<file path="config.mk">
export PLATFORM = asap7
export DESIGN_NAME = dcmi_stream_tx
export DESIGN_NICKNAME = d
export VERILOG_FILES = /design/src/rtl/dcmi_pkg.sv /design/src/rtl/byte_fifo.sv /design/src/rtl/dcmi_stream_tx.sv
export SDC_FILE = /design/constraint.sdc
export NUM_CORES = 1
export LEC_CHECK = 0
export ABC_CLOCK_PERIOD_IN_PS = 480
export BUFFER_PORTS_ARGS = -buffer_cell BUFx2_ASAP7_75t_R
export CAP_MARGIN = 20
export CORE_MARGIN = 1
export CORE_UTILIZATION = 40
export CORNER = BC
export DETAILED_ROUTE_END_ITERATION = 6
export GPL_TIMING_DRIVEN = 0
export SYNTH_ARGS = -nofsm -noshare
export SYNTH_HDL_FRONTEND = slang
export SYNTH_HIERARCHICAL = 1
export SYNTH_MINIMUM_KEEP_SIZE = 0
export SYNTH_SLANG_ARGS = --single-unit
</file>
<file path="constraint.sdc">
# times in ps, capacitances in fF
create_clock -name CLK -period 480 [get_ports CLK]
set_input_delay 48 -clock CLK [delete_from_list [all_inputs] [get_ports CLK]]
set_output_delay 48 -clock CLK [all_outputs]
set_load 3 [all_outputs]
</file>
<file path="src/rtl/dcmi_pkg.sv">
// Shared types and constants for the DCMI byte-stream transmitter:
// FSM state encoding, inter-frame gap length and default sizing.
package dcmi_pkg;

  typedef enum logic [1:0] {
    ST_IDLE  = 2'd0,
    ST_START = 2'd1,
    ST_SEND  = 2'd2,
    ST_GAP   = 2'd3
  } state_t;

  localparam int GAP_CYCLES     = 2;
  localparam int DEF_DEPTH_LOG2 = 6;
  localparam int DEF_FRAME_LEN  = 32;

endpackage

</file>
<file path="src/rtl/byte_fifo.sv">
// Single-clock byte FIFO with show-ahead registered read data, occupancy
// count and full/empty flags. A push while full is accepted only with a pop.
module byte_fifo #(
  parameter int DEPTH_LOG2 = 6
) (
  input  logic                  Clk,
  input  logic                  rst_n,
  input  logic                  push,
  input  logic                  pop,
  input  logic [7:0]            din,
  output logic [7:0]            dout,
  output logic [DEPTH_LOG2:0]   count,
  output logic                  full,
  output logic                  empty
);

  localparam int DEPTH = 1 << DEPTH_LOG2;
  localparam logic [DEPTH_LOG2:0] DEPTH_CNT = {1'b1, {DEPTH_LOG2{1'b0}}};

  logic [7:0]            mem [DEPTH];
  logic [DEPTH_LOG2-1:0] wr_ptr_reg;
  logic [DEPTH_LOG2-1:0] rd_ptr_reg;
  logic [DEPTH_LOG2-1:0] rd_ptr_next;
  logic [DEPTH_LOG2:0]   count_reg;
  logic [7:0]            dout_reg;
  logic                  push_ok;
  logic                  pop_ok;

  assign full        = (count_reg == DEPTH_CNT);
  assign empty       = (count_reg == '0);
  assign pop_ok      = pop && !empty;
  assign push_ok     = push && (!full || pop_ok);
  assign rd_ptr_next = pop_ok ? rd_ptr_reg + 1'b1 : rd_ptr_reg;
  assign count       = count_reg;
  assign dout        = dout_reg;

  // Storage and read port carry no reset so they map onto block RAM.
  // The read address is the next head, with a bypass when that slot is
  // being written in the same cycle, so dout always shows the head byte.
  always_ff @(posedge Clk) begin
    if (push_ok) begin
      mem[wr_ptr_reg] <= din;
    end
    if (push_ok && (wr_ptr_reg == rd_ptr_next)) begin
      dout_reg <= din;
    end else begin
      dout_reg <= mem[rd_ptr_next];
    end
  end

  always_ff @(posedge Clk or negedge rst_n) begin
    if (!rst_n) begin
      wr_ptr_reg <= '0;
      rd_ptr_reg <= '0;
      count_reg  <= '0;
    end else begin
      if (push_ok) begin
        wr_ptr_reg <= wr_ptr_reg + 1'b1;
      end
      rd_ptr_reg <= rd_ptr_next;
      case ({push_ok, pop_ok})
        2'b10:   count_reg <= count_reg + 1'b1;
        2'b01:   count_reg <= count_reg - 1'b1;
        default: count_reg <= count_reg;
      endcase
    end
  end

endmodule

</file>
<file path="src/rtl/dcmi_stream_tx.sv">
// Buffers bytes from the IO port and replays them as DCMI frames paced by CLKEN.
// Define DCMI_STREAM_TX_CHECKSUM_EN to append a mod-256 payload sum to each frame.
module dcmi_stream_tx
  import dcmi_pkg::*;
#(
  parameter int DEPTH_LOG2 = DEF_DEPTH_LOG2,
  parameter int FRAME_LEN  = DEF_FRAME_LEN
) (
  input  logic       CLK,
  input  logic       nRST,
  input  logic [7:0] DI,
  input  logic       WR,
  input  logic       FLUSH,
  input  logic       CLKEN,
  output logic [7:0] DATA,
  output logic       DSYNC,
  output logic       FULL,
  output logic       BUSY,
  output logic       OVF
);

  localparam logic [DEPTH_LOG2:0] FRAME_CNT = (DEPTH_LOG2 + 1)'(FRAME_LEN);
  localparam logic [1:0]          GAP_LAST  = 2'(GAP_CYCLES - 1);

  state_t              state_reg;
  logic [7:0]          data_reg;
  logic                dsync_reg;
  logic                busy_reg;
  logic                ovf_reg;
  logic                flush_pend_reg;
  logic [DEPTH_LOG2:0] remain_reg;
  logic [1:0]          gap_cnt_reg;
`ifdef DCMI_STREAM_TX_CHECKSUM_EN
  logic [7:0]          sum_reg;
  logic                csum_done_reg;
`endif

  logic [7:0]          fifo_dout;
  logic [DEPTH_LOG2:0] fifo_count;
  logic                fifo_full;
  logic                fifo_empty;
  logic                start_ok;
  logic                start_go;
  logic [DEPTH_LOG2:0] start_len;
  logic                pop;
  logic                drop;

  byte_fifo #(
    .DEPTH_LOG2(DEPTH_LOG2)
  ) u_fifo (
    .Clk   (CLK),
    .rst_n (nRST),
    .push  (WR),
    .pop   (pop),
    .din   (DI),
    .dout  (fifo_dout),
    .count (fifo_count),
    .full  (fifo_full),
    .empty (fifo_empty)
  );

  assign start_ok  = (fifo_count >= FRAME_CNT) || (flush_pend_reg && !fifo_empty);
  assign start_go  = CLKEN && (state_reg == ST_IDLE) && start_ok;
  assign start_len = (fifo_count >= FRAME_CNT) ? FRAME_CNT : fifo_count;
  assign pop       = start_go ||
                     (CLKEN && ((state_reg == ST_START) || (state_reg == ST_SEND)) &&
                      (remain_reg != '0));
  assign drop      = WR && fifo_full && !pop;

  assign DATA  = data_reg;
  assign DSYNC = dsync_reg;
  assign BUSY  = busy_reg;
  assign FULL  = fifo_full;
  assign OVF   = ovf_reg;

  always_ff @(posedge CLK or negedge nRST) begin
    if (!nRST) begin
      state_reg      <= ST_IDLE;
      data_reg       <= '0;
      dsync_reg      <= 1'b0;
      busy_reg       <= 1'b0;
      ovf_reg        <= 1'b0;
      flush_pend_reg <= 1'b0;
      remain_reg     <= '0;
      gap_cnt_reg    <= '0;
`ifdef DCMI_STREAM_TX_CHECKSUM_EN
      sum_reg        <= '0;
      csum_done_reg  <= 1'b0;
`endif
    end else begin
      // A dropped byte outranks a simultaneous flush so the loss stays visible.
      if (drop) begin
        ovf_reg <= 1'b1;
      end else if (FLUSH) begin
        ovf_reg <= 1'b0;
      end

      // A fresh strobe in the START cycle belongs to the next frame.
      if (FLUSH) begin
        flush_pend_reg <= 1'b1;
      end else if (start_go) begin
        flush_pend_reg <= 1'b0;
      end

      if (CLKEN) begin
        case (state_reg)
          ST_IDLE: begin
            if (start_ok) begin
              state_reg  <= ST_START;
              data_reg   <= fifo_dout;
              dsync_reg  <= 1'b1;
              busy_reg   <= 1'b1;
              remain_reg <= start_len - 1'b1;
`ifdef DCMI_STREAM_TX_CHECKSUM_EN
              sum_reg       <= fifo_dout;
              csum_done_reg <= 1'b0;
`endif
            end
          end
          ST_START, ST_SEND: begin
            if (remain_reg != '0) begin
              state_reg  <= ST_SEND;
              data_reg   <= fifo_dout;
              remain_reg <= remain_reg - 1'b1;
`ifdef DCMI_STREAM_TX_CHECKSUM_EN
              sum_reg    <= sum_reg + fifo_dout;
`endif
            end
`ifdef DCMI_STREAM_TX_CHECKSUM_EN
            else if (!csum_done_reg) begin
              state_reg     <= ST_SEND;
              data_reg      <= sum_reg;
              csum_done_reg <= 1'b1;
            end
`endif
            else begin
              state_reg   <= ST_GAP;
              data_reg    <= '0;
              dsync_reg   <= 1'b0;
              gap_cnt_reg <= '0;
            end
          end
          ST_GAP: begin
            if (gap_cnt_reg == GAP_LAST) begin
              state_reg <= ST_IDLE;
              busy_reg  <= 1'b0;
            end else begin
              gap_cnt_reg <= gap_cnt_reg + 1'b1;
            end
          end
          default: begin
            state_reg <= ST_IDLE;
            data_reg  <= '0;
            dsync_reg <= 1'b0;
            busy_reg  <= 1'b0;
          end
        endcase
      end
    end
  end

endmodule

</file>
==> results of run 1 <==
## power by group
| part | internal (mW) | leakage, nW | switching [mW] | total, mW |
|---|---|---|---|---|
| Sequential | 3.29 | 79.6 | 0.635 | 3.92 |
| Clock | 0.665 | 12.0 | 0.671 | 1.34 |
| Combinational | 2.19 | 158 | 2.33 | 4.51 |
| Total | 6.14 | 250 | 3.63 | 9.77 |
## layout by cell type (no fill, tap or decap), types with 9 or more instances in the layout
cell type,n
AO21x1,481
TIEHIx1,42
NAND2x1,355
AND3x1,68
INVx1,271
DFFHQNx1,518
XNOR2x2,13
BUFx2,210
AND4x1,9
NOR2x1,385
OR4x1,22
OR5x1,35
OA21x2,113
AND2x2,28
BUFx16f,28
AOI21x1,11
OR3x1,32
OA211x2,225
DFFASRHQNx1,42
AO33x2,16
OR2x2,19
AND2x4,40
BUFx3,52
## kinds of logic after synthesis
family,Yosys count
buf+inv,512
simple gates,1006
compound gates,889
other cells,2
xor+xnor,20
fa+ha+maj,2
flops,560
## worst max-delay path, stage by stage (launching register included)
cell and delay, ps:
DFFASRHQNx1 61, AND5x2 45, AND3x1 22, OR2x2 18, AO31x2 26, AO21x1 18, INVx1 16, BUFx3 25
INVx1 10, AO31x2 30, NOR2x2 24, FAx1 41, INVx1 19, FAx1 26, INVx1 9, AND3x1 12
AO21x1 16, XNOR2x2 20
## routing by layer
layer  GRT usage [%]  wire length (um)  vias up
M7             0.108                11        -
M5              2.97               466        8
M4              3.93              1540      269
M3              27.1              5870     2397
M2              29.4              4310    16200
M1                 -                 -    10100
M6           0.00571                 0        6
## synthesized netlist by cell type
cell type	n
AND3x1	68
AO221x1	2
OA31x2	1
OA33x2	4
AND5x1	3
INVx3	1
AO33x2	16
OA211x2	225
AO21x2	4
BUFx3	52
OR3x1	32
NOR2x1	385
AOI211x1	7
OR5x1	35
FAx1	2
DFFHQNx1	518
AO21x1	481
XNOR2x1	2
AND2x2	28
BUFx6f	7
BUFx12f	2
AO22x1	8
OR2x2	19
NAND2x2	1
NAND2x1	355
INVx1	271
AND5x2	3
OA21x2	113
TIEHIx1	2
OR4x1	22
BUFx2	178
XOR2x2	5
AND2x4	40
DFFASRHQNx1	42
OAI21x1	6
AO32x1	7
XNOR2x2	13
INVx2	1
NOR2x2	4
AO31x2	4
AOI21x1	11
NAND3x2	2
AND4x1	9
## through the flow
stage / total power [mW] / util [%]
floorplan: 7.55 / -
global placement: 8.37 / 41.6
detailed placement: 8.40 / 41.6
CTS: 9.69 / 43.0
global route: 9.96 / 43.0
finish: 9.77 / 43.0
## worst paths after layout
kind	start	endpoint
max	u_fifo/count[3]	u_fifo/count[3]
min	nRST	u_fifo/rd_ptr_reg[2]
max reg2reg	u_fifo/count[3]	u_fifo/count[3]
min reg2reg	u_fifo/mem[18][7]	u_fifo/mem[18][7]
max in group asynchronous	nRST	DATA[3]
min in group CLK	DI[6]	u_fifo/mem[1][6]
## cell type report
cell class              instances  area (um2)
clock inverters                18        1.66
flip-flops and latches        560         167
repair buffers                 30        2.19
tie cells                      42        1.84
well taps                     286        8.34
clock buffers                  38        10.8
inverters                     273        12.0
plain buffers                 239        19.1
multi-input cells            1917         187
fillers                      4607         543
## repair_timing
| item | in CTS | in global routing |
|---|---|---|
| hold endpoints to repair | 43 | 0 |
| endpoints found under the setup margin | 0 | 0 |
| setup buffers | 0 | 0 |
| hold buffers | 12 | 0 |
==> reports/metrics.yaml, run 1 <==
hold_slack_ps: 2.63
coreArea_um2: 952
stdcell_area_um2: 409
drtPass1Iterations: 5
synth_compound_area_share_pct: 23.3
fin_setup_tns_ps: 0
rrSetupSlack_ps: 21
setup_viol: 0
vias: 29000
dieArea_um2: 1090
instances_no_fill: 3403
clk_pin_slew_ps: 16
worstRegToRegCells: 17
nets: 3108
yosys.area.top_type_share_pct: 39.3
synth_fa_ha_area_share_pct: 0.106
dp_hpwl_um: 8590
fin_crit_sh_pct: 95.7
synth_comb_area_leader: "simple AND/OR/NAND/NOR gates"
min_period_ps: 459
drt_iter0_drc: 753
syn_area_um2: 385
syn_area_per_cell_um2: 0.129
ys.warnings.count: 33
skew_ps: 10.2
cts_resized: 0
outcome: "complete, no violations"
slew_viol_final: 0
seq_area_frac_synth_pct: 43.4
synthSimpleGateAreaFrac_pct: 24.2
setup_ws_ps: 20.8
drive_gt1_share_pct: 26.0
tritoncts: "built"
largest_reg_flops: 512
ys_types: 43
synth_top_cell_by_area: "DFFHQNx1"
htreeDepth: 1
route.detailed.drc: 0
fmax_ghz: 2.18
cellPowerDensity_nw_per_um2: 23900
dpl_cell_area_um2: 396
diodes: 0
insertion_delay_ps: 82
relSlewSlack_pct: 53.6
gr-usage-all-layers_pct: 13.0
vias_per_cell: 8.54
die_x_um: 33.0
critPathKind: "flip-flop to flip-flop"
cp.arrival_ps: 528
start_kind: "flip-flop"
wl_um: 12200
ant_nets: 0
path_max_fanout: 11
worstMarginPinSlew_ps: 149
syn_inst: 2991
io_buffers: 18
area_growth_pct: 6.42
ioPinCount: 25
overflow: 0
pre_cts_ws_ps: 30.4
cp.required_ps: 549
start_util_pct: 40.4
first_global_vias: 24500
synth-xor-area-share_pct: 0.841
hp-class: "input pin to async pin"
grt_pass1_wl_um: 16600
cts_buffer_depth: 3
grt_max_degree: 37
endpoint_kind: "flip-flop"
cts_buffers: 30
synth_area_leaders: "DFFHQNx1 39%, AO21x1 11%, NOR2x1 8.8%"
rows: 114
regMostFlops: "u_fifo/mem"
clock_sinks: 560
routabilityCongestion: 0.631
placed_cells: 3335
power.leakage_nw: 250
synth_seq_cells: 560
cts-root-buf: "BUFx8"
drv_cap: 0
wl_per_cell_um: 3.58
die_h_um: 33.0
rsz0062_at_grt: "false"
finalHoldViolCount: 0
vdd_ir_drop_max_uv: 6700
Power figures use the tool's default switching activity.
==> run 2: changes to the inputs <==
RECOVER_POWER = 25   (was unset)
==> run 2 against run 1 <==
Die area stayed put. Hold slack better by 0.29 ps. Via count is 0.52% higher. Clock power hardly changed. Global-route usage stayed put. Highest routed layer unchanged.
==> reports/metrics.yaml, run 2 (synthesis gave the netlist of run 1 again) <==
diodes: 0  # unchanged
tritoncts: "built"  # unchanged
wl_per_cell_um: 3.59  # was 3.58 um
first_global_vias: 24500  # unchanged
power.leakage_nw: 249  # was 250 nW
cts_buffers: 30  # unchanged
dieArea_um2: 1090  # unchanged
routabilityCongestion: 0.631  # unchanged
htreeDepth: 1  # unchanged
critPathKind: "flip-flop to flip-flop"  # unchanged
fin_setup_tns_ps: 0  # unchanged
cts_setup_buffers: 0  # unchanged
coreArea_um2: 952  # unchanged
crit_buf_inv: 5  # unchanged
cp.required_ps: 549  # about the same
worstRegToRegCells: 17  # unchanged
vias: 29200  # was 29000
wl_um: 12200  # about the same
ant_nets: 0  # unchanged
insertion_delay_ps: 83  # was 82 ps
min_period_ps: 454  # was 459 ps
crit_path_cell_trace: "AND5x2, AND3x1, OR2x2, AO31x2, AO21x1, INVx1, BUFx3, INVx1, AO31x2, NOR2x2, FAx1, INVx1, FAx1, INVx1, AND3x1, AO21x1, XNOR2x2"  # unchanged
cts_buffer_depth: 3  # unchanged
cts_hold_buffers: 12  # unchanged
grt_max_degree: 37  # unchanged
grt_pass1_wl_um: 16600  # unchanged
critPathMostFrequentCell: "INVx1"  # unchanged
vias_per_cell: 8.58  # was 8.54
slew_viol_final: 0  # unchanged
io_buffers: 18  # unchanged
finalHoldViolCount: 0  # unchanged
final_common_cell: "DFFHQNx1"  # unchanged
overflow: 0  # unchanged
cellPowerDensity_nw_per_um2: 23900  # about the same
route.detailed.drc: 0  # unchanged
crit_cells: 17  # unchanged
hp-class: "input pin to async pin"  # unchanged
drive_gt1_share_pct: 25.8  # was 26.0%
max_stage_delay_ps: 60  # was 61 ps
setup_viol: 0  # unchanged
area_growth_pct: 6.16  # was 6.42%
fin_crit_sh_pct: 94.7  # was 95.7%
final.fill_count: 4622  # was 4607
clock_sinks: 560  # unchanged
dp_hpwl_um: 8590  # unchanged
most-common-layout-cells: "518 x DFFHQNx1, 481 x AO21x1, 388 x NOR2x1"  # was 518 x DFFHQNx1, 481 x AO21x1, 385 x NOR2x1
rsz0062_at_grt: "false"  # unchanged
regMostFlops: "u_fifo/mem"  # unchanged
vdd_ir_drop_max_uv: 6670  # was 6700 uV
cpMaxStageDelayCell: "DFFASRHQNx1"  # unchanged
skew_ps: 11.8  # was 10.2 ps
drt_iter0_drc: 742  # was 753
drtPass1Iterations: 4  # was 5
path_max_fanout: 11  # unchanged
drv_cap: 0  # unchanged
cp.arrival_ps: 523  # was 528 ps
die_x_um: 33.0  # unchanged
clk_pin_slew_ps: 16  # about the same
cts_resized: 0  # unchanged
die_h_um: 33.0  # unchanged
hold_slack_ps: 2.92  # was 2.63 ps
largest_reg_flops: 512  # unchanged
relSlewSlack_pct: 52.9  # was 53.6%
outcome: "complete, no violations"  # unchanged
ioPinCount: 25  # unchanged
start_kind: "flip-flop"  # unchanged
endpoint_kind: "flip-flop"  # unchanged
rows: 114  # unchanged
cts-root-buf: "BUFx8"  # unchanged
worstMarginPinSlew_ps: 151  # was 149 ps
start_util_pct: 40.4  # unchanged
fmax_ghz: 2.20  # was 2.18 GHz
nets: 3108  # unchanged
crit_family: "simple AND/OR/NAND/NOR gates"  # unchanged
gr-usage-all-layers_pct: 13.0  # unchanged
[run 2: changes by cell type in the layout (fill, tap and decap cells not counted)]
| cell | delta |
|---|---|
| BUFx2 | +9 |
| BUFx6f | -2 |
| NAND3x1 | +1 |
| AND5x2 | -1 |
| BUFx3 | -7 |
| NAND3x2 | -1 |
| NOR2x2 | -3 |
| AND2x4 | -5 |
| NOR2x1 | +3 |
| AND2x2 | +5 |
| AND5x1 | +1 |
[run 2: final cells by class]
type | count | area [um2] | area share, %
Clock inverter | 18 | 1.66 | 0.407
Tap cell | 286 | 8.34 | 2.04
Tie cell | 42 | 1.84 | 0.450
Timing Repair Buffer | 30 | 2.19 | 0.536
Buffer | 239 | 18.8 | 4.61
Inverter | 273 | 12.0 | 2.93
Sequential cell | 560 | 167 | 40.9
Clock buffer | 38 | 10.8 | 2.64
Multi-Input combinational cell | 1917 | 186 | 45.5
[run 2: metrics by stage]
step                setup slack [ps]  utilization, %  instances  power (mW)  cell area, um2
finish                          25.6            42.9       3403        9.76             408
global placement                37.6            41.6       3335        8.37             396
CTS                             27.3            43.0       3403        9.69             409
global route                    13.7            42.9       3403        9.95             408
floorplan                       72.7               -       3031        7.55             386
detailed placement              30.4            41.6       3335        8.40             396
[run 2: final timing paths]
kind / from / end / slack [ps]
worst min-delay path: nRST / u_fifo/rd_ptr_reg[2] / 3
max in group asynchronous: nRST / DATA[6] / 415
worst max-delay path: u_fifo/count[3] / u_fifo/count[3] / 26
min in group CLK: DI[6] / u_fifo/mem[1][6] / 6
worst min register to register: u_fifo/mem[18][7] / u_fifo/mem[18][7] / 37
worst max register to register: u_fifo/count[3] / u_fifo/count[3] / 26
[run 2: worst min-delay path, cell delays in order]
cell   delay (ps)
BUFx2          10
BUFx2          12
BUFx2          43
[run 2: where the power goes]
part           switching (mW)  internal [mW]  leakage [nW]
combinational            2.32           2.18           157
clock                   0.671          0.665          12.0
sequential              0.635           3.29          79.6
[run 2: layer usage]
metal	wire [um]	track usage, %	up-vias	part of all wire [%]
M1	-	-	10100	-
M2	4290	29.4	16400	35
M3	5900	27.1	2409	48
M4	1550	3.93	277	13
M5	453	2.97	14	3.7
M6	11	0.00571	6	0.090
M7	11	0.108	-	0.090
